`src/rtl/chirp_sweep_gen_if.sv`:
```
// Config, control and output bundle of the chirp sweep generator.
// The master side drives config and control; the slave side is the generator.
interface chirp_sweep_gen_if #(
  parameter int FREQ_W = 16,
  parameter int OUT_W  = 8
);
  logic              cfg_valid;
  logic              cfg_ready;
  logic [FREQ_W-1:0] cfg_f_lo;
  logic [FREQ_W-1:0] cfg_f_hi;
  logic [FREQ_W-1:0] cfg_f_step;
  logic [1:0]        cfg_mode;
  logic              cfg_repeat;
  logic              cfg_wave;
  logic              start;
  logic              stop;
  logic              busy;
  logic              done;
  logic              wrap;
  logic [FREQ_W-1:0] freq_out;
  logic [OUT_W-1:0]  wave_out;
  logic              sq_out;

  modport master (
    output cfg_valid, cfg_f_lo, cfg_f_hi, cfg_f_step, cfg_mode, cfg_repeat, cfg_wave,
    output start, stop,
    input  cfg_ready, busy, done, wrap, freq_out, wave_out, sq_out
  );

  modport slave (
    input  cfg_valid, cfg_f_lo, cfg_f_hi, cfg_f_step, cfg_mode, cfg_repeat, cfg_wave,
    input  start, stop,
    output cfg_ready, busy, done, wrap, freq_out, wave_out, sq_out
  );
endinterface

```
`src/rtl/chirp_sweep_gen.sv`:
```
// Linear-FM sweep generator: a frequency register steps between programmable
// bounds and drives a phase accumulator producing saw/triangle/square outputs.
module chirp_sweep_gen #(
  parameter int FREQ_W   = 16,
  parameter int PHASE_W  = 24,
  parameter int OUT_W    = 8,
  parameter int STEP_DIV = 4
) (
  input  logic             clk,
  input  logic             rst,
  chirp_sweep_gen_if.slave bus
);

  localparam int DIV_W = (STEP_DIV > 1) ? $clog2(STEP_DIV) : 1;
  localparam logic [DIV_W-1:0]   DIV_LAST  = DIV_W'(STEP_DIV - 1);
  localparam logic [DIV_W-1:0]   DIV_ZERO  = {DIV_W{1'b0}};
  localparam logic [FREQ_W-1:0]  FREQ_ZERO = {FREQ_W{1'b0}};
  localparam logic [PHASE_W-1:0] PH_ZERO   = {PHASE_W{1'b0}};
  localparam logic [1:0]         MODE_DOWN = 2'b01;
  localparam logic [1:0]         MODE_TRI  = 2'b10;

  typedef enum logic [0:0] {
    S_IDLE   = 1'b0,
    S_ACTIVE = 1'b1
  } state_e;

  state_e             state_q, state_d;
  logic [FREQ_W-1:0]  lo_q, lo_d, hi_q, hi_d, step_q, step_d;
  logic [1:0]         mode_q, mode_d;
  logic               rep_q, rep_d, wsel_q, wsel_d, dir_q, dir_d;
  logic [FREQ_W-1:0]  freq_q, freq_d;
  logic [PHASE_W-1:0] phase_q, phase_d;
  logic [DIV_W-1:0]   div_q, div_d;
  logic               ready_q, ready_d, busy_q, busy_d;
  logic               done_q, done_d, wrap_q, wrap_d;
  logic [OUT_W-1:0]   wave_q, wave_d;
  logic               sq_q, sq_d;
  logic               cfg_hs;
  logic [FREQ_W-1:0]  hi_eff, hi_eff_new, sweep_end;

  // Increment with the (FREQ_W+1)-bit sum saturating at the upper limit.
  function automatic logic [FREQ_W-1:0] up_clamp(input logic [FREQ_W-1:0] base,
                                                 input logic [FREQ_W-1:0] inc,
                                                 input logic [FREQ_W-1:0] lim);
    logic [FREQ_W:0] sum;
    sum = {1'b0, base} + {1'b0, inc};
    if (sum > {1'b0, lim}) return lim;
    else return sum[FREQ_W-1:0];
  endfunction

  function automatic logic [FREQ_W-1:0] dn_clamp(input logic [FREQ_W-1:0] base,
                                                 input logic [FREQ_W-1:0] dec,
                                                 input logic [FREQ_W-1:0] lim);
    logic [FREQ_W:0] diff;
    diff = {1'b0, base} - {1'b0, dec};
    if (diff[FREQ_W] || (diff[FREQ_W-1:0] < lim)) return lim;
    else return diff[FREQ_W-1:0];
  endfunction

  // Triangle folds the upper half of the phase cycle by inverting the lower slice.
  function automatic logic [OUT_W-1:0] wave_fn(input logic [PHASE_W-1:0] ph,
                                               input logic tri_sel);
    logic [OUT_W-1:0] smp;
    if (tri_sel) begin
      smp = ph[PHASE_W-2 -: OUT_W];
      if (ph[PHASE_W-1]) smp = ~smp;
      else smp = smp;
    end else begin
      smp = ph[PHASE_W-1 -: OUT_W];
    end
    return smp;
  endfunction

  assign bus.cfg_ready = ready_q;
  assign bus.busy      = busy_q;
  assign bus.done      = done_q;
  assign bus.wrap      = wrap_q;
  assign bus.freq_out  = freq_q;
  assign bus.wave_out  = wave_q;
  assign bus.sq_out    = sq_q;

  // Next-state: config capture, sweep sequencing and phase accumulation.
  always_comb begin
    cfg_hs     = (state_q == S_IDLE) && bus.cfg_valid;
    lo_d       = cfg_hs ? bus.cfg_f_lo   : lo_q;
    hi_d       = cfg_hs ? bus.cfg_f_hi   : hi_q;
    step_d     = cfg_hs ? bus.cfg_f_step : step_q;
    mode_d     = cfg_hs ? bus.cfg_mode   : mode_q;
    rep_d      = cfg_hs ? bus.cfg_repeat : rep_q;
    wsel_d     = cfg_hs ? bus.cfg_wave   : wsel_q;
    hi_eff     = (hi_q > lo_q) ? hi_q : lo_q;
    hi_eff_new = (hi_d > lo_d) ? hi_d : lo_d;
    sweep_end  = dir_q ? lo_q : hi_eff;
    state_d    = state_q;
    dir_d      = dir_q;
    freq_d     = freq_q;
    phase_d    = phase_q;
    div_d      = div_q;
    done_d     = 1'b0;
    wrap_d     = 1'b0;

    case (state_q)
      S_IDLE: begin
        phase_d = PH_ZERO;
        freq_d  = FREQ_ZERO;
        div_d   = DIV_ZERO;
        if (bus.start && !bus.stop) begin
          state_d = S_ACTIVE;
          dir_d   = (mode_d == MODE_DOWN);
          freq_d  = (mode_d == MODE_DOWN) ? hi_eff_new : lo_d;
        end else begin
          state_d = S_IDLE;
        end
      end
      S_ACTIVE: begin
        phase_d = phase_q + PHASE_W'(freq_q);
        if (bus.stop) begin
          state_d = S_IDLE;
          phase_d = PH_ZERO;
          freq_d  = FREQ_ZERO;
          div_d   = DIV_ZERO;
        end else if (div_q == DIV_LAST) begin
          div_d = DIV_ZERO;
          if (freq_q != sweep_end) begin
            freq_d = dir_q ? dn_clamp(freq_q, step_q, lo_q) : up_clamp(freq_q, step_q, hi_eff);
          end else if ((mode_q == MODE_TRI) && !dir_q) begin
            dir_d  = 1'b1;
            freq_d = dn_clamp(hi_eff, step_q, lo_q);
          end else if (rep_q) begin
            wrap_d = 1'b1;
            if (mode_q == MODE_TRI) begin
              dir_d  = 1'b0;
              freq_d = up_clamp(lo_q, step_q, hi_eff);
            end else begin
              freq_d = (mode_q == MODE_DOWN) ? hi_eff : lo_q;
            end
          end else begin
            state_d = S_IDLE;
            done_d  = 1'b1;
            phase_d = PH_ZERO;
            freq_d  = FREQ_ZERO;
          end
        end else begin
          div_d = div_q + 1'b1;
        end
      end
      default: begin
        state_d = S_IDLE;
        phase_d = PH_ZERO;
        freq_d  = FREQ_ZERO;
        div_d   = DIV_ZERO;
      end
    endcase

    busy_d  = (state_d == S_ACTIVE);
    ready_d = (state_d == S_IDLE);
    wave_d  = wave_fn(phase_d, wsel_d);
    sq_d    = phase_d[PHASE_W-1];
  end

  // State, config and output registers with synchronous reset.
  always_ff @(posedge clk) begin
    if (rst) begin
      state_q <= S_IDLE;
      lo_q    <= FREQ_ZERO;
      hi_q    <= FREQ_ZERO;
      step_q  <= FREQ_ZERO;
      mode_q  <= 2'b00;
      rep_q   <= 1'b0;
      wsel_q  <= 1'b0;
      dir_q   <= 1'b0;
      freq_q  <= FREQ_ZERO;
      phase_q <= PH_ZERO;
      div_q   <= DIV_ZERO;
      ready_q <= 1'b1;
      busy_q  <= 1'b0;
      done_q  <= 1'b0;
      wrap_q  <= 1'b0;
      wave_q  <= {OUT_W{1'b0}};
      sq_q    <= 1'b0;
    end else begin
      state_q <= state_d;
      lo_q    <= lo_d;
      hi_q    <= hi_d;
      step_q  <= step_d;
      mode_q  <= mode_d;
      rep_q   <= rep_d;
      wsel_q  <= wsel_d;
      dir_q   <= dir_d;
      freq_q  <= freq_d;
      phase_q <= phase_d;
      div_q   <= div_d;
      ready_q <= ready_d;
      busy_q  <= busy_d;
      done_q  <= done_d;
      wrap_q  <= wrap_d;
      wave_q  <= wave_d;
      sq_q    <= sq_d;
    end
  end

endmodule

```
`src/flat_wrapper.sv`:
```
// flat-port wrapper written by rule: the top's interface ports become plain ports
module chirp_sweep_gen_flat 
#(
  parameter int FREQ_W   = 16,
  parameter int PHASE_W  = 24,
  parameter int OUT_W    = 8,
  parameter int STEP_DIV = 4
)
  (clk, rst, bus_cfg_valid, bus_cfg_f_lo, bus_cfg_f_hi, bus_cfg_f_step, bus_cfg_mode, bus_cfg_repeat, bus_cfg_wave, bus_start, bus_stop, bus_cfg_ready, bus_busy, bus_done, bus_wrap, bus_freq_out, bus_wave_out, bus_sq_out);
  chirp_sweep_gen_if #(.FREQ_W(FREQ_W), .OUT_W(OUT_W)) bus_i ();
  input  logic clk;
  input  logic rst;
  input wire logic [$bits(bus_i.cfg_valid)-1:0] bus_cfg_valid;
  input wire logic [$bits(bus_i.cfg_f_lo)-1:0] bus_cfg_f_lo;
  input wire logic [$bits(bus_i.cfg_f_hi)-1:0] bus_cfg_f_hi;
  input wire logic [$bits(bus_i.cfg_f_step)-1:0] bus_cfg_f_step;
  input wire logic [$bits(bus_i.cfg_mode)-1:0] bus_cfg_mode;
  input wire logic [$bits(bus_i.cfg_repeat)-1:0] bus_cfg_repeat;
  input wire logic [$bits(bus_i.cfg_wave)-1:0] bus_cfg_wave;
  input wire logic [$bits(bus_i.start)-1:0] bus_start;
  input wire logic [$bits(bus_i.stop)-1:0] bus_stop;
  output wire logic [$bits(bus_i.cfg_ready)-1:0] bus_cfg_ready;
  output wire logic [$bits(bus_i.busy)-1:0] bus_busy;
  output wire logic [$bits(bus_i.done)-1:0] bus_done;
  output wire logic [$bits(bus_i.wrap)-1:0] bus_wrap;
  output wire logic [$bits(bus_i.freq_out)-1:0] bus_freq_out;
  output wire logic [$bits(bus_i.wave_out)-1:0] bus_wave_out;
  output wire logic [$bits(bus_i.sq_out)-1:0] bus_sq_out;
  assign bus_i.cfg_valid = bus_cfg_valid;
  assign bus_i.cfg_f_lo = bus_cfg_f_lo;
  assign bus_i.cfg_f_hi = bus_cfg_f_hi;
  assign bus_i.cfg_f_step = bus_cfg_f_step;
  assign bus_i.cfg_mode = bus_cfg_mode;
  assign bus_i.cfg_repeat = bus_cfg_repeat;
  assign bus_i.cfg_wave = bus_cfg_wave;
  assign bus_i.start = bus_start;
  assign bus_i.stop = bus_stop;
  assign bus_cfg_ready = bus_i.cfg_ready;
  assign bus_busy = bus_i.busy;
  assign bus_done = bus_i.done;
  assign bus_wrap = bus_i.wrap;
  assign bus_freq_out = bus_i.freq_out;
  assign bus_wave_out = bus_i.wave_out;
  assign bus_sq_out = bus_i.sq_out;
  chirp_sweep_gen #(.FREQ_W(FREQ_W), .PHASE_W(PHASE_W), .OUT_W(OUT_W), .STEP_DIV(STEP_DIV)) u_core (.clk(clk), .rst(rst), .bus(bus_i));
endmodule
```
`config.mk`:
```
export PLATFORM = ihp-sg13g2
export DESIGN_NAME = chirp_sweep_gen_flat
export DESIGN_NICKNAME = d
export VERILOG_FILES = /design/src/rtl/chirp_sweep_gen_if.sv /design/src/rtl/chirp_sweep_gen.sv /design/src/flat_wrapper.sv
export SDC_FILE = /design/constraint.sdc
export NUM_CORES = 1
export LEC_CHECK = 0
export BUFFER_PORTS_ARGS = -buffer_cell sg13g2_buf_4
export CORE_MARGIN = 20
export CORE_UTILIZATION = 65
export CTS_CLUSTER_DIAMETER = 60
export CTS_CLUSTER_SIZE = 6
export DETAILED_ROUTE_END_ITERATION = 12
export HOLD_SLACK_MARGIN = 0.08
export PLACE_DENSITY = 0.84
export SETUP_SLACK_MARGIN = 0.3
export SYNTH_ARGS = -nofsm -noshare
export SYNTH_HDL_FRONTEND = slang
export SYNTH_SLANG_ARGS = --single-unit
```
`constraint.sdc`:
```
create_clock -name clk -period 8.7 [get_ports clk]
set_input_delay 0.435 -clock clk [delete_from_list [all_inputs] [get_ports clk]]
set_output_delay 0.435 -clock clk [all_outputs]
set_load 0.01 [all_outputs]
```
`ihp-sg13g2_excerpts/config.mk`:
```
# Some lines of ihp-sg13g2/config.mk
# A value set with ?= is a default, which the design's own settings replace.
export DONT_USE_CELLS += \
sg13g2_lgcp_1 \
sg13g2_sighold \
sg13g2_slgcp_1 \
sg13g2_dfrbp_2
export IO_PLACER_V ?= Metal2
export IO_PLACER_H ?= Metal3
export CORE_MARGIN ?= 17.5
export PLACE_DENSITY ?= 0.65
export MIN_ROUTING_LAYER    ?= Metal2
export MAX_ROUTING_LAYER    ?= Metal5
```
`ihp-sg13g2_excerpts/tech.lef`:
```
# Some lines of ihp-sg13g2/lef/sg13g2_tech.lef
LAYER Metal2
  TYPE ROUTING ;
  DIRECTION VERTICAL ;
  PITCH 0.48 ;
  WIDTH 0.20 ;
END Metal2
LAYER Metal3
  TYPE ROUTING ;
  DIRECTION HORIZONTAL ;
  PITCH 0.42 ;
  WIDTH 0.20 ;
END Metal3
LAYER Metal4
  TYPE ROUTING ;
  DIRECTION VERTICAL ;
  PITCH 0.48 ;
  WIDTH 0.20 ;
END Metal4
LAYER Metal5
  TYPE ROUTING ;
  DIRECTION HORIZONTAL ;
  PITCH 0.42 ;
  WIDTH 0.20 ;
END Metal5
# Some lines of ihp-sg13g2/lef/sg13g2_stdcell.lef
SITE CoreSite
  CLASS CORE ;
  SIZE 0.48 BY 3.78 ;
END CoreSite
```
`ihp-sg13g2_excerpts/setRC.tcl`:
```
# Some lines of ihp-sg13g2/setRC.tcl
# Resistance in kohm and capacitance in pF, per um of wire. Final timing uses extracted values instead.
set_layer_rc -layer Metal2 -resistance 2.53519E-03 -capacitance 1.69121E-04
set_layer_rc -layer Metal3 -resistance 1.54329E-03 -capacitance 1.82832E-04
set_layer_rc -layer Metal4 -resistance 6.31424E-04 -capacitance 1.66454E-04
set_layer_rc -layer Metal5 -resistance 6.84051E-04 -capacitance 8.57431E-05
set_wire_rc -signal -resistance 2.07259E-03 -capacitance 1.73072E-04
set_wire_rc -clock -resistance 2.48603E-03 -capacitance 1.44812E-04
```
`ihp-sg13g2_excerpts/cells.lib`:
```
/* Excerpt of the cell library that the flow read, with its values unchanged. Cells: for some kinds
   of gate, the type with the most instances after synthesis (run 1). Some cells of the worst setup
   path after layout (run 1) are included. Delay tables are given for some arcs of that path.
   Everything else is left out. */
/* ihp-sg13g2/lib/sg13g2_stdcell_typ_1p20V_25C.lib */
library (sg13g2_stdcell_typ_1p20V_25C) {
  delay_model : table_lookup;
  capacitive_load_unit (1,pf);
  leakage_power_unit : "1pW";
  time_unit : "1ns";
  voltage_unit : "1V";
  nom_temperature : 25;
  nom_voltage : 1.2;
  operating_conditions (sg13g2_stdcell_typ_1p20V_25C) {
    process : 1;
    temperature : 25;
    voltage : 1.2;
  }
  lu_table_template (TIMING_DELAY_7x7ds1) {
    variable_1 : input_net_transition;
    variable_2 : total_output_net_capacitance;
  }
  cell (sg13g2_a21oi_1) {
    area : 9.072;
    cell_leakage_power : 114.477;
    pin (Y) {
      direction : "output";
      function : "!((A1*A2)+B1)";
      max_capacitance : 0.3;
    }
    pin (A1) {
      direction : "input";
      capacitance : 0.00301392;
    }
    pin (A2) {
      direction : "input";
      capacitance : 0.00304949;
    }
    pin (B1) {
      direction : "input";
      capacitance : 0.00287829;
    }
  }
  cell (sg13g2_buf_1) {
    area : 7.2576;
    cell_leakage_power : 110.317;
    pin (X) {
      direction : "output";
      function : "A";
      max_capacitance : 0.3;
      timing () {
        related_pin : "A";
        timing_sense : positive_unate;
        timing_type : combinational;
        cell_rise (TIMING_DELAY_7x7ds1) {
          index_1 ("0.0186, 0.0966, 0.174, 0.3294, 0.6408, 1.263, 2.5074");
          index_2 ("0.001, 0.0234, 0.039, 0.0648, 0.108, 0.18, 0.3");
          values ( \
            "0.0497009, 0.115315, 0.158891, 0.230819, 0.350969, 0.551218, 0.884669", \
            "0.0829743, 0.149228, 0.192875, 0.26469, 0.385024, 0.585176, 0.91895", \
            "0.103788, 0.170779, 0.214343, 0.286279, 0.406452, 0.606907, 0.940268", \
            "0.132908, 0.202704, 0.246186, 0.317797, 0.437829, 0.63809, 0.971759", \
            "0.172056, 0.249008, 0.292117, 0.363637, 0.483223, 0.683356, 1.01661", \
            "0.224761, 0.315172, 0.358203, 0.429152, 0.5489, 0.747993, 1.08054", \
            "0.295565, 0.406667, 0.45348, 0.525325, 0.64542, 0.845755, 1.1786" \
          );
        }
      }
    }
    pin (A) {
      direction : "input";
      capacitance : 0.00226339;
    }
  }
  cell (sg13g2_nand2_1) {
    area : 7.2576;
    cell_leakage_power : 81.2456;
    pin (Y) {
      direction : "output";
      function : "!(A*B)";
      max_capacitance : 0.3;
    }
    pin (A) {
      direction : "input";
      capacitance : 0.00288593;
    }
    pin (B) {
      direction : "input";
      capacitance : 0.00297812;
    }
  }
  cell (sg13g2_nor2_1) {
    area : 7.2576;
    cell_leakage_power : 82.9235;
    pin (Y) {
      direction : "output";
      function : "!(A+B)";
      max_capacitance : 0.3;
    }
    pin (A) {
      direction : "input";
      capacitance : 0.00304068;
    }
    pin (B) {
      direction : "input";
      capacitance : 0.00291906;
    }
  }
  cell (sg13g2_o21ai_1) {
    area : 9.072;
    cell_leakage_power : 126.64;
    pin (Y) {
      direction : "output";
      function : "!((A1+A2)*B1)";
      max_capacitance : 0.3;
      timing () {
        related_pin : "A1";
        timing_sense : negative_unate;
        timing_type : combinational;
        cell_fall (TIMING_DELAY_7x7ds1) {
          index_1 ("0.0186, 0.0966, 0.174, 0.3294, 0.6408, 1.263, 2.5074");
          index_2 ("0.001, 0.0234, 0.039, 0.0648, 0.108, 0.18, 0.3");
          values ( \
            "0.0463427, 0.141384, 0.206096, 0.312835, 0.491527, 0.788969, 1.28459", \
            "0.0732122, 0.176555, 0.241735, 0.348663, 0.527427, 0.824863, 1.32033", \
            "0.089886, 0.206298, 0.274053, 0.382101, 0.560917, 0.858647, 1.35448", \
            "0.11147, 0.254549, 0.329951, 0.444608, 0.626838, 0.925009, 1.42063", \
            "0.137592, 0.328458, 0.419869, 0.550991, 0.749079, 1.05726, 1.55546", \
            "0.166737, 0.433131, 0.552685, 0.716619, 0.949946, 1.29328, 1.81636", \
            "0.199399, 0.565233, 0.732938, 0.954609, 1.25187, 1.66783, 2.264" \
          );
        }
      }
    }
    pin (A1) {
      direction : "input";
      capacitance : 0.00337155;
    }
    pin (A2) {
      direction : "input";
      capacitance : 0.0033406;
    }
    pin (B1) {
      direction : "input";
      capacitance : 0.00320963;
    }
  }
}
```
-- After elaboration in Yosys (flattened, before gate mapping)
Cells that the tools add are included.
- output and inout bits: 29
- bits of input ports: 57
- flip-flop bits (word level): 108
- reduce and logical (&&, ||, !) cells: 9
- $add $sub $neg: 6
- magnitude comparators: 6
- equal/unequal tests: 12
- mux-type cells: 49
- bitwise gates (word level): 4
- operator list (kind ; number):
    16-bit two-way mux ; 19
    24-bit two-way mux ; 5
    24-bit one-hot mux with 2 select lines ; 1
    16-bit by 16-bit adder with 17-bit output ; 2
    17-bit by 16-bit > comparator with 1-bit output ; 2
    16-bit by 16-bit subtractor with 17-bit output ; 2
    16-bit > comparator ; 2
    16-bit < comparator ; 2
    16-bit one-hot mux with 2 select lines ; 1
    24-bit by 16-bit adder with 24-bit output ; 1
    8-bit two-way mux ; 2
    16-bit != test ; 1
    1-bit two-way mux ; 15
    3-bit != test, second input constant ; 3
    2-bit != test, second input constant ; 4
    8-bit NOT ; 1
    2-bit two-way mux ; 3
    6-bit AND reduction ; 1
    6-bit OR reduction ; 1
    2-bit by 1-bit equality test with 1-bit output, second input constant ; 2
    2-bit equality test, second input constant ; 2
    1-bit one-hot mux with 2 select lines ; 2
    2-bit one-hot mux with 2 select lines ; 1
    1-bit logical AND ; 3
    4 further kinds ; 8

-- Logic depth before layout (Yosys ltp)
Gate-level depths: netlist (run 1).
- depth in word-level cells: 11
- gate-level depth with buffers: 28
- mapped depth without buffers: 18

-- Least setup slack after synthesis (run 1)
OpenSTA, ideal clock, no wires.
- kind: reg2reg
- start: reg u_core.freq_q[1] (netlist: u_core.bus.freq_out[1])
- end: reg u_core.freq_q[9] (netlist: u_core.bus.freq_out[9])
- cell stages (with the launch flop): 28
- data arrival time: 2937 ps
- slack: 5625 ps
- required time: 8562 ps
- cells stage by stage: dfrbpq_1 > buf_8 > a22oi_1 > o21ai_1 > buf_4 > a21oi_1 > a221oi_1 > buf_4 > a221oi_1 > buf_4 > a21oi_1 > buf_4 > nor4_1 > or4_1 > buf_2 > nor4_2 > or3_1 > a221oi_1 > a21o_1 > buf_4 > or3_1 > a22oi_1 > buf_1 > nand2_2 > buf_8 > mux2_1 > nand2_1 > a221oi_1
- longest elaborated chain between the ends: 9
- ends and longest elaborated chain (item ; line ; text):
    start: declaration ; chirp_sweep_gen.sv:31 ; logic [FREQ_W-1:0] freq_q, freq_d;
    start signal: assignment ; chirp_sweep_gen.sv:190 ; freq_q <= freq_d;
    16-bit by 16-bit subtractor with 17-bit output ; chirp_sweep_gen.sv:55 ; diff = {1'b0, base} - {1'b0, dec};
    16-bit < comparator ; chirp_sweep_gen.sv:56 ; if (diff[FREQ_W] || (diff[FREQ_W-1:0] < lim)) return lim;
    1-bit logical OR ; chirp_sweep_gen.sv:56 ;
    16-bit two-way mux ; chirp_sweep_gen.sv:56 ;
    16-bit two-way mux ; chirp_sweep_gen.sv:125 ; freq_d = dir_q ? dn_clamp(freq_q, step_q, lo_q) : up_clamp(freq_q, step_q, hi_eff);
    16-bit two-way mux (*) ; chirp_sweep_gen.sv:124 ; if (freq_q != sweep_end) begin
    16-bit two-way mux (*) ; chirp_sweep_gen.sv:122 ; end else if (div_q == DIV_LAST) begin
    16-bit two-way mux (*) ; chirp_sweep_gen.sv:117 ; if (bus.stop) begin
    16-bit one-hot mux with 2 select lines (*) ; chirp_sweep_gen.sv:102 ; case (state_q)
Mark *: on every way between the ends. The rest lies on a longest branch, timed or not. The select of a mux whose other input is x is not followed.
A chain may end at the register's enable or synchronous reset.

-- Worst setup path in the final report (run 1)
- start: reg u_core.freq_q[1] (netlist: u_core.bus.freq_out[1])
- end: reg u_core.freq_q[0] (netlist: u_core.bus.freq_out[0])
Same word-level chain as after synthesis.

-- The excerpt's cells in the synthesized netlist (run 1)
- cells by type (library cell ; number ; area of all instances (µm²)):
    nand2_1 ; 261 ; 1894.2
    nor2_1 ; 207 ; 1502.3
    a21oi_1 ; 201 ; 1823.5
    buf_1 ; 200 ; 1451.5
    o21ai_1 ; 198 ; 1796.3
    other types (34) ; 1165 ; 17768.7
    all cells ; 2232 ; 26236.5

-- Worst setup path after layout (run 1), arc by arc
With extracted wires. A load is pins plus wire; the timer also models wire resistance, so a delay can differ from the table's value at that load.
- kind: reg2reg
- launch clock arrival: 0.3032 ns
- arcs (library cell ; timing arc ; transitions ; input wire delay (ns) ; input transition (ns) ; load capacitance (pF) ; arc delay (ns)):
    dfrbpq_1 ; CLK to Q ; rise to rise ; 0.0000 ; 0.0322 ; 0.0210 ; 0.2211
    buf_1 ; A to X ; rise to rise ; 0.0001 ; 0.0925 ; 0.0370 ; 0.1853
    a22oi_1 ; B1 to Y ; rise to fall ; 0.0002 ; 0.1562 ; 0.0079 ; 0.1129
    o21ai_1 ; A2 to Y ; fall to rise ; 0.0001 ; 0.0869 ; 0.0402 ; 0.3631
    a21oi_1 ; A1 to Y ; rise to fall ; 0.0010 ; 0.4155 ; 0.0037 ; 0.1426
    a221oi_1 ; A2 to Y ; fall to rise ; 0.0000 ; 0.1034 ; 0.0293 ; 0.4038
    a221oi_1 ; A1 to Y ; rise to fall ; 0.0004 ; 0.4165 ; 0.0294 ; 0.3527
    a21oi_1 ; B1 to Y ; fall to rise ; 0.0006 ; 0.2698 ; 0.0360 ; 0.3615
    o21ai_1 ; A1 to Y ; rise to fall ; 0.0009 ; 0.3372 ; 0.0092 ; 0.1646
    a221oi_1 ; A2 to Y ; fall to rise ; 0.0001 ; 0.1067 ; 0.0209 ; 0.3303
    nor4_2 ; C to Y ; rise to fall ; 0.0002 ; 0.3182 ; 0.0078 ; 0.1104
    or3_1 ; A to X ; fall to fall ; 0.0001 ; 0.0766 ; 0.0093 ; 0.1809
    nor3_1 ; A to Y ; fall to rise ; 0.0001 ; 0.0518 ; 0.0033 ; 0.1080
    a21o_1 ; A2 to X ; rise to rise ; 0.0000 ; 0.0995 ; 0.0308 ; 0.2104
    or3_1 ; A to X ; rise to rise ; 0.0005 ; 0.1349 ; 0.0070 ; 0.1375
    a22oi_1 ; B1 to Y ; rise to fall ; 0.0001 ; 0.0417 ; 0.0190 ; 0.1244
    nand2_2 ; B to Y ; fall to rise ; 0.0002 ; 0.1659 ; 0.0322 ; 0.1309
    buf_1 ; A to X ; rise to rise ; 0.0004 ; 0.1033 ; 0.0591 ; 0.2500
    mux2_1 ; S to X ; rise to fall ; 0.0014 ; 0.2448 ; 0.0040 ; 0.2160
    mux2_1 ; A1 to X ; fall to fall ; 0.0000 ; 0.0384 ; 0.0062 ; 0.1224
    o21ai_1 ; A1 to Y ; fall to rise ; 0.0001 ; 0.0432 ; 0.0022 ; 0.0840
- data arrival time: 4.6226 ns
- required time: 8.8817 ns
- slack: 4.2591 ns

==> results.yml, run 1 <==
sta:
  period_needed_ps: 4440
  fmax_mhz: 225
  fanout_violations: 1
  hold_viol: 0
  tightestPinTransition_ps: 539
  rsz0062_at_grt: "no"
  skew_ps: 6.91
  fin_crit_sh_pct: 51.0
  slew_violations: 0
  setup_viol: 0
  final.setup.tns_ps: 0
  slew_headroom_pct: 78.5
cells_and_area:
  areaGrowthSynthToFinish_pct: 3.44
  final_util_pct: 68.8
  fillers: 2076
  diodes: 0
  layout.nets: 2347
  drive_gt1_share_pct: 5.10
placed_design:
  post-dp-hpwl_um: 51600
  place_congestion: 0.562
  port_buffers: 85
clock_tree:
  cts_tree: "done"
  worstSkewPairLatency_ps: 310
  cts-buffers-inserted: 17
  ctsResizeCount: 0
  cts_num_sinks: 107
  holdBufCountCts: 0
  clk_pin_slew_worst_paths_ps: 40
  htree_levels: 4
  cts_buffer_depth: 2
  post-cts-setup-buffer-count: 0
  cts_root_buffer: "buf_8"
power_and_ir_drop:
  ir_drop_v: 0.00124
  leakage_nw: 897
  p_per_area_mw_per_mm2: 66.3
floorplan:
  die_h_um: 241
  taps: 0
  die_x_um: 241
  start_util_pct: 66.5
  rows: 52
  io-pin-count: 86
  fp.coreArea_mm2: 0.0394
  die_area_mm2: 0.0580
logic_synthesis:
  syn_area_mm2: 0.0262
  synthCells: 2232
  ys_seq_area_share_pct: 20.0
  yosys_warnings: 1
  ys_top_cells_by_area: "dfrbpq_1, nand2_1, xnor2_1"
  yosysTopAreaCell: "dfrbpq_1"
  synth_cell_types: 39
  synth.most_common_cell: "nand2_1"
  synth_common_cells: "nand2_1, nor2_1, a21oi_1"
  synth.top_cell.area_share_pct: 20.0
  synth_seq_cells: 107
  ys.flop_type: "dfrbpq_1"
  avgSynthCellArea_um2: 11.8
grt:
  antenna_found_initial: 0
  grt_pass1_wl_um: 98400
  first_global_vias: 14979
  track_usage_pct: 14.3
  grt_max_degree: 17
  grt_overflow: 0
critical_path:
  ff2ff_path_depth: 20
  worst_r2r_endpoint: "u_core.bus.freq_out[0]"
  crit_fanout: 8
  start_kind: "register"
  crit_arrival_ps: 4620
  required_ps: 8880
  r2r_start: "u_core.bus.freq_out[1]"
  crit_type: "reg -> reg"
  endpoint_kind: "register"
  reg2reg_slack_ps: 4260
status:
  failed_checks: "fanout limit"
  status: "finished, violations left"
job:
  maxCapViolCount: 0
hold_path:
  min_to: "u_core.div_q[0]"
  worstHoldStart: "u_core.div_q[0]"
  holdPathStages: 1
  hold_class: "reg -> reg"
detailed_routing:
  drt-total-wl_um: 63100
  vias_per_cell: 6.90
  drc: 0
  dr.pass1.iters: 5
  post_drt_wl_per_cell_um: 27.5
  initialDrtViolationCount: 1345
  drtAntennaViolNets: 0
  dr_total_vias: 15833
## power breakdown
group / internal (W) / total [W] / switching [W]
combinational: 0.000252 / 0.000648 / 0.000396
sequential: 0.000687 / 0.000705 / 0.0000179
clock: 0.000278 / 0.000447 / 0.000169
total: 0.00122 / 0.00180 / 0.000582
## critical path, cell delays in order (launching register included)
cell      delay, ps
dfrbpq_1        220
buf_1           190
a22oi_1         110
o21ai_1         360
a21oi_1         140
a221oi_1        400
a221oi_1        350
a21oi_1         360
o21ai_1         160
a221oi_1        330
nor4_2          110
or3_1           180
nor3_1          110
a21o_1          210
or3_1           140
a22oi_1         120
nand2_2         130
buf_1           250
mux2_1          220
mux2_1          120
o21ai_1          80
## state kept, by name (all words and copies together) (netlist names)
register	cells
u_core.bus.cfg_ready	1
u_core.lo_q	16
u_core.mode_q	2
u_core.bus.sq_out	1
u_core.phase_q	23
u_core.bus.freq_out	16
u_core.dir_q	1
u_core.wsel_q	1
u_core.state_q	1
u_core.step_q	16
u_core.bus.done	1
u_core.bus.wrap	1
u_core.div_q	2
u_core.hi_q	16
u_core.bus.wave_out	8
u_core.rep_q	1
## metrics by stage
step / std cells / instance area [um^2] / worst slack (ps) / hold slack, ps / total power, W
after floorplan: 2338 / 27000 / 5630 / 257 / 0.00125
after global placement: 2271 / 26400 / 4630 / 270 / 0.00132
after detailed placement: 2271 / 26400 / 4410 / 281 / 0.00133
after CTS: 2293 / 27100 / 4400 / 256 / 0.00178
after global routing: 2293 / 27100 / 3880 / 258 / 0.00188
final: 2293 / 27100 / 4260 / 285 / 0.00180
## area by class of cell
class                      instances  area (um^2)  share of cell area [%]
inverter                          76          415                    1.53
tie                              107          777                    2.86
clock buffer                      17          749                    2.76
sequential                       107         5240                    19.3
multi-input combinational       1731        17500                    64.5
timing repair buffer             250         2430                    8.96
clock inverter                     5         27.2                   0.100
## worst max path at each step
stage,cells past startpoint,start,slack [ps],end
2_1_floorplan,27,u_core.bus.freq_out[1],5630,u_core.bus.freq_out[9]
3_3_place_gp,23,u_core.lo_q[5],4630,u_core.bus.freq_out[1]
3_5_place_dp,20,u_core.bus.freq_out[1],4410,u_core.bus.freq_out[0]
4_1_cts,20,u_core.bus.freq_out[1],4400,u_core.bus.freq_out[0]
5_1_grt,20,u_core.bus.freq_out[1],3880,u_core.bus.freq_out[0]
6_report,20,u_core.bus.freq_out[1],4260,u_core.bus.freq_out[0]
## per-layer routing
metal,track usage (%),up-vias,wire length (um)
Metal5,0.172,-,580
Metal4,1.96,44,6740
Metal3,23.7,1063,29100
Metal2,32.3,7072,26700
Metal1,-,7654,-
## cell families (layout without fill, tap and decap cells)
| group | Yosys count | count (layout) | synth area share (%) |
|---|---|---|---|
| compound gates | 549 | 549 | 21.3 |
| simple gates | 962 | 962 | 31.7 |
| mux | 52 | 52 | 4.36 |
| xor+xnor | 168 | 168 | 9.29 |
| other cells | 1 | 107 | 0.0277 |
| buf+inv | 393 | 348 | 13.3 |
| flops | 107 | 107 | 20.0 |
## placed cells by master, fill, tap and decap left out, drive strengths merged, types with 18 or more instances in the layout
master	count
o21ai	198
nor2b	50
nor2	209
mux2	42
inv	81
nand2b	56
xor2	42
nand2	265
a21oi	205
nand4	38
nand3	84
or3	18
buf	267
and2	67
nor4	29
a21o	35
nor3	62
or2	32
xnor2	126
tiehi	107
a221oi	70
a22oi	41
dfrbpq	107
Note: power is estimated with default switching activity, not from simulation.
==> run 2, diff against run 1 <==
Settings changed: CORE_UTILIZATION 65 to 58, PLACE_DENSITY 0.84 to 0.79.
Clock period 8.7 ns to 3.94 ns, I/O delays scaled along.
==> results.yml, run 2 (synthesized netlist as in run 1, its figures left out) <==
critical_path:
  crit_arrival_ps: 3650
  cp_slowest_cell: "dfrbpq_1"
  required_ps: 4100
  path_common_cell: "o21ai_1"
  reg2reg_slack_ps: 450
  start_kind: "register"
  crit_fanout: 8
  crit_type: "reg -> reg"
  endpoint_kind: "register"
  crit_family: "compound AO/OA/AOI/OAI gates"
  critical-path-max-stage-delay_ps: 240
  path_buf_inv: 7
detailed_routing:
  dr_total_vias: 16382
  drt-total-wl_um: 66000
  dr.pass1.iters: 5
  initialDrtViolationCount: 1220
  post_drt_wl_per_cell_um: 27.3
  drc: 0
  vias_per_cell: 6.77
  drtAntennaViolNets: 0
placed_design:
  post-dp-hpwl_um: 53500
  port_buffers: 85
  dp.cells: 2301
  place_congestion: 0.605
cells_and_area:
  largest_register_ffs: 23
  areaGrowthSynthToFinish_pct: 9.55
  final_common_cell: "nand2_1"
  layout.nets: 2474
  final_util_pct: 65.2
  regMostFlops: "u_core.phase_q"
  final_cell_mix: "nand2_1, buf_1, nor2_1, a21oi_1, o21ai_1"
  layoutNonFillerInstCount: 2420
  diodes: 0
  drive_gt1_share_pct: 7.93
power_and_ir_drop:
  finalPower_w: 0.00410
  leakage_nw: 1110
  p_int_w: 0.00278
  pwr-share-comb_pct: 38.3
  pwr-share-clk_pct: 23.6
  switchingPower_w: 0.00132
  p_per_area_mw_per_mm2: 143
  swShare_pct: 32.2
  ir_drop_v: 0.0168
  seqPwrFrac_pct: 38.1
clock_tree:
  cts_root_buffer: "buf_8"
  clk_pin_slew_worst_paths_ps: 30
  cts_tree: "done"
  htree_levels: 4
  worstSkewPairLatency_ps: 310
  cts-buffers-inserted: 17
  cts_buffer_depth: 2
  cts_num_sinks: 107
status:
  status: "finished, violations left"
  failed_checks: "fanout limit"
floorplan:
  fp.coreArea_mm2: 0.0441
  die_h_um: 253
  rows: 55
  taps: 0
  die_area_mm2: 0.0639
  start_util_pct: 59.5
  io-pin-count: 86
  die_x_um: 253
sta:
  hold_viol: 0
  slew_violations: 0
  final.setup.tns_ps: 0
  period_needed_ps: 3490
  setup_viol: 0
  fanout_violations: 1
  fmax_mhz: 287
  rsz0062_at_grt: "no"
  fin_crit_sh_pct: 88.5
  skew_ps: 6.67
  slew_headroom_pct: 77.9
  tightestPinTransition_ps: 555
grt:
  grt_pass1_wl_um: 101000
  first_global_vias: 15147
  grt_max_degree: 17
  antenna_found_initial: 0
  track_usage_pct: 13.2
  grt_overflow: 0
job:
  maxCapViolCount: 0
hold_path:
  hold_class: "in -> reg"
run 2: cell types whose count changed in the layout (fill, tap and decap cells not counted), moves of 4 or more:
| cell | change |
|---|---|
| dfrbpq_2 | +5 |
| nor4_1 | -9 |
| nor4_2 | +9 |
| buf_1 | +46 |
| dlygate4sd3_1 | +41 |
| dfrbpq_1 | -5 |
| buf_4 | +4 |
| buf_2 | +34 |
run 2: power groups by stage:
stage | logic (W) | clock network, W | registers [W]
floorplan | 0.00122 | 0 | 0.00154
global placement | 0.00138 | 0 | 0.00157
detailed placement | 0.00142 | 0 | 0.00157
CTS | 0.00146 | 0.000986 | 0.00156
global route | 0.00169 | 0.00103 | 0.00157
finish | 0.00157 | 0.000970 | 0.00156
run 2: stage by stage:
stage / instance area (um^2) / worst slack [ps] / hold WS (ps)
3_3_place_gp: 26600 / 385 / 270
4_1_cts: 28100 / 308 / 162
6_report: 28700 / 453 / 188
3_5_place_dp: 26600 / 242 / 278
5_1_grt: 28700 / 268 / 167
2_1_floorplan: 27000 / 865 / 257
run 2: tightest hold or removal path: cells and delay by family:
family	cells	cell delay [ps]
AOI/OAI and AO/OA	2	130
and+or+nand+nor	1	40
buffers and inverters	1	80
run 2: routing by layer:
layer / GRT usage, % / part of all wire, % / routed length (um)
Metal3: 21.8 / 46 / 30500
Metal4: 1.18 / 9.7 / 6400
Metal5: 0.0482 / 0.27 / 180
Metal2: 30.7 / 44 / 29000
run 2: area by class of cell:
class	instances	area, um^2
fill	2368	15400
timing repair buffer	377	3850
clock buffer	17	749
sequential	107	5250
inverter	76	415
multi-input combinational	1731	17700
tie	107	777
clock inverter	5	27.2
run 2: worst paths after layout:
| kind | depth (start not counted) | start | endpoint |
|---|---|---|---|
| hold reg to reg | 1 | u_core.div_q[0] | u_core.div_q[0] |
| hold / removal | 4 | bus_stop | u_core.dir_q |
| setup / recovery | 25 | u_core.bus.freq_out[0] | u_core.bus.freq_out[3] |
| setup reg to reg | 25 | u_core.bus.freq_out[0] | u_core.bus.freq_out[3] |
run 2: repair_timing:
item,in CTS,in global routing
hold buffers,41,0
setup buffers,3,53
setup endpoints to repair,8,34
pin swaps,2,43
endpoints found under the hold margin,41,0
gates resized for setup,2,53
==> run 3, diff against run 2 <==
Settings changed: CORE_UTILIZATION 58 to 65, PLACE_DENSITY 0.79 to 0.84.
Clock period 3.94 ns to 3.6 ns, I/O delays scaled along.
==> results.yml, run 3 (synthesized netlist as in run 1, its figures left out) <==
status:
  status: "finished, violations left"
  failed_checks: "fanout limit"
detailed_routing:
  dr.pass1.iters: 5
  drc: 0
  drt-total-wl_um: 70200
  dr_total_vias: 17663
  initialDrtViolationCount: 1651
  post_drt_wl_per_cell_um: 27.4
  vias_per_cell: 6.89
  drtAntennaViolNets: 0
sta:
  rsz0062_at_grt: "yes"
  skew_ps: 15.2
  fin_ws_ps: 50.0
  fanout_violations: 1
  setup_viol: 0
  slew_violations: 0
  tightestPinTransition_ps: 582
  period_needed_ps: 3550
  fin_crit_sh_pct: 98.6
  slew_headroom_pct: 76.8
  fmax_mhz: 282
  hold_viol: 0
grt:
  first_global_vias: 15476
  track_usage_pct: 14.8
  grt_overflow: 0
  grt_max_degree: 17
  grt_pass1_wl_um: 103000
  antenna_found_initial: 0
clock_tree:
  htree_levels: 4
  clk_pin_slew_worst_paths_ps: 40
  cts-buffers-inserted: 17
  cts_root_buffer: "buf_8"
  cts_tree: "done"
  cts_num_sinks: 107
  worstSkewPairLatency_ps: 310
  cts_buffer_depth: 2
floorplan:
  fp.coreArea_mm2: 0.0394
  die_x_um: 241
  rows: 52
  io-pin-count: 86
  die_area_mm2: 0.0580
  die_h_um: 241
  start_util_pct: 66.5
  taps: 0
job:
  maxCapViolCount: 0
power_and_ir_drop:
  p_per_area_mw_per_mm2: 157
  ir_drop_v: 0.00412
  leakage_nw: 768
critical_path:
  start_kind: "register"
  required_ps: 3780
  crit_fanout: 5
  crit_arrival_ps: 3730
  crit_type: "reg -> reg"
  endpoint_kind: "register"
  cp_slowest_cell: "dfrbpq_2"
  critical-path-max-stage-delay_ps: 200
  path_buf_inv: 31
  crit_family: "buffers and inverters"
  path_common_cell: "buf_1"
placed_design:
  dp_worst_setup_slack_ps: 42.0
  place_congestion: 0.617
  port_buffers: 85
  post-dp-hpwl_um: 52600
cells_and_area:
  regMostFlops: "u_core.phase_q"
  drive_gt1_share_pct: 11.7
  largest_register_ffs: 23
  layout.nets: 2618
  final_common_cell: "buf_1"
  final_util_pct: 77.2
  areaGrowthSynthToFinish_pct: 16.0
  diodes: 0
  final_cell_mix: "buf_1, nand2_1, nor2_1, o21ai_1, a21oi_1"
hold_path:
  hold_class: "in -> reg"
==> run 3: final timing paths <==
| check | start | cells after the start | slack (ps) | end |
|---|---|---|---|---|
| worst max register to register | u_core.bus.freq_out[0] | 39 | 50 | u_core.bus.freq_out[5] |
| worst max-delay path | u_core.bus.freq_out[0] | 39 | 50 | u_core.bus.freq_out[5] |
| worst min-delay path | bus_stop | 4 | 200 | u_core.dir_q |
| worst min register to register | u_core.div_q[0] | 1 | 290 | u_core.div_q[0] |
==> run 3: timing repair <==
action / 4_1_cts / 5_1_grt
resized for setup: 31 / 133
hold buffers: 45 / 0
endpoints found under the setup margin: 40 / 49
gates cloned: 0 / 0
endpoints found under the hold margin: 41 / 0
setup buffers: 55 / 121
pin swaps: 27 / 104
==> run 3: layout make-up <==
type,instances,area (um^2)
Fill cell,1778,9000
Timing Repair Buffer,521,5320
Multi-Input combinational cell,1731,17900
Sequential cell,107,5290
Clock inverter,5,27.2
Clock buffer,17,749
Tie cell,107,777
Inverter,76,419
==> run 3: through the flow <==
| step | std cells | total power [W] | area (um^2) | hold WS (ps) | TNS [ps] |
|---|---|---|---|---|---|
| 3_5_place_dp | 2321 | 0.00330 | 26900 | 278 | 0 |
| 2_1_floorplan | 2338 | 0.00302 | 27000 | 257 | 0 |
| 5_1_grt | 2564 | 0.00496 | 30400 | 173 | -106 |
| 3_3_place_gp | 2321 | 0.00326 | 26900 | 276 | 0 |
| 6_report | 2564 | 0.00478 | 30400 | 201 | 0 |
| 4_1_cts | 2443 | 0.00444 | 28900 | 155 | 0 |
==> run 3: layer usage <==
layer	vias up	wire length [um]	track usage [%]	share of wire, %
Metal4	96	8600	1.51	12
Metal2	7963	30300	35.0	43
Metal3	1415	30600	24.1	44
Metal1	8189	-	-	-
Metal5	-	685	0.0119	0.98
==> run 3: worst min-delay path: cells and delay by family <==
| family | cells | cell delay (ps) |
|---|---|---|
| AOI/OAI and AO/OA | 2 | 150 |
| and+or+nand+nor | 1 | 60 |
| buffers and inverters | 1 | 80 |
==> run 3: power by group <==
| group | total [W] | switching, W | internal (W) |
|---|---|---|---|
| sequential | 0.00171 | 0.0000427 | 0.00167 |
| clock | 0.00108 | 0.000405 | 0.000671 |
| combinational | 0.00199 | 0.00110 | 0.000888 |
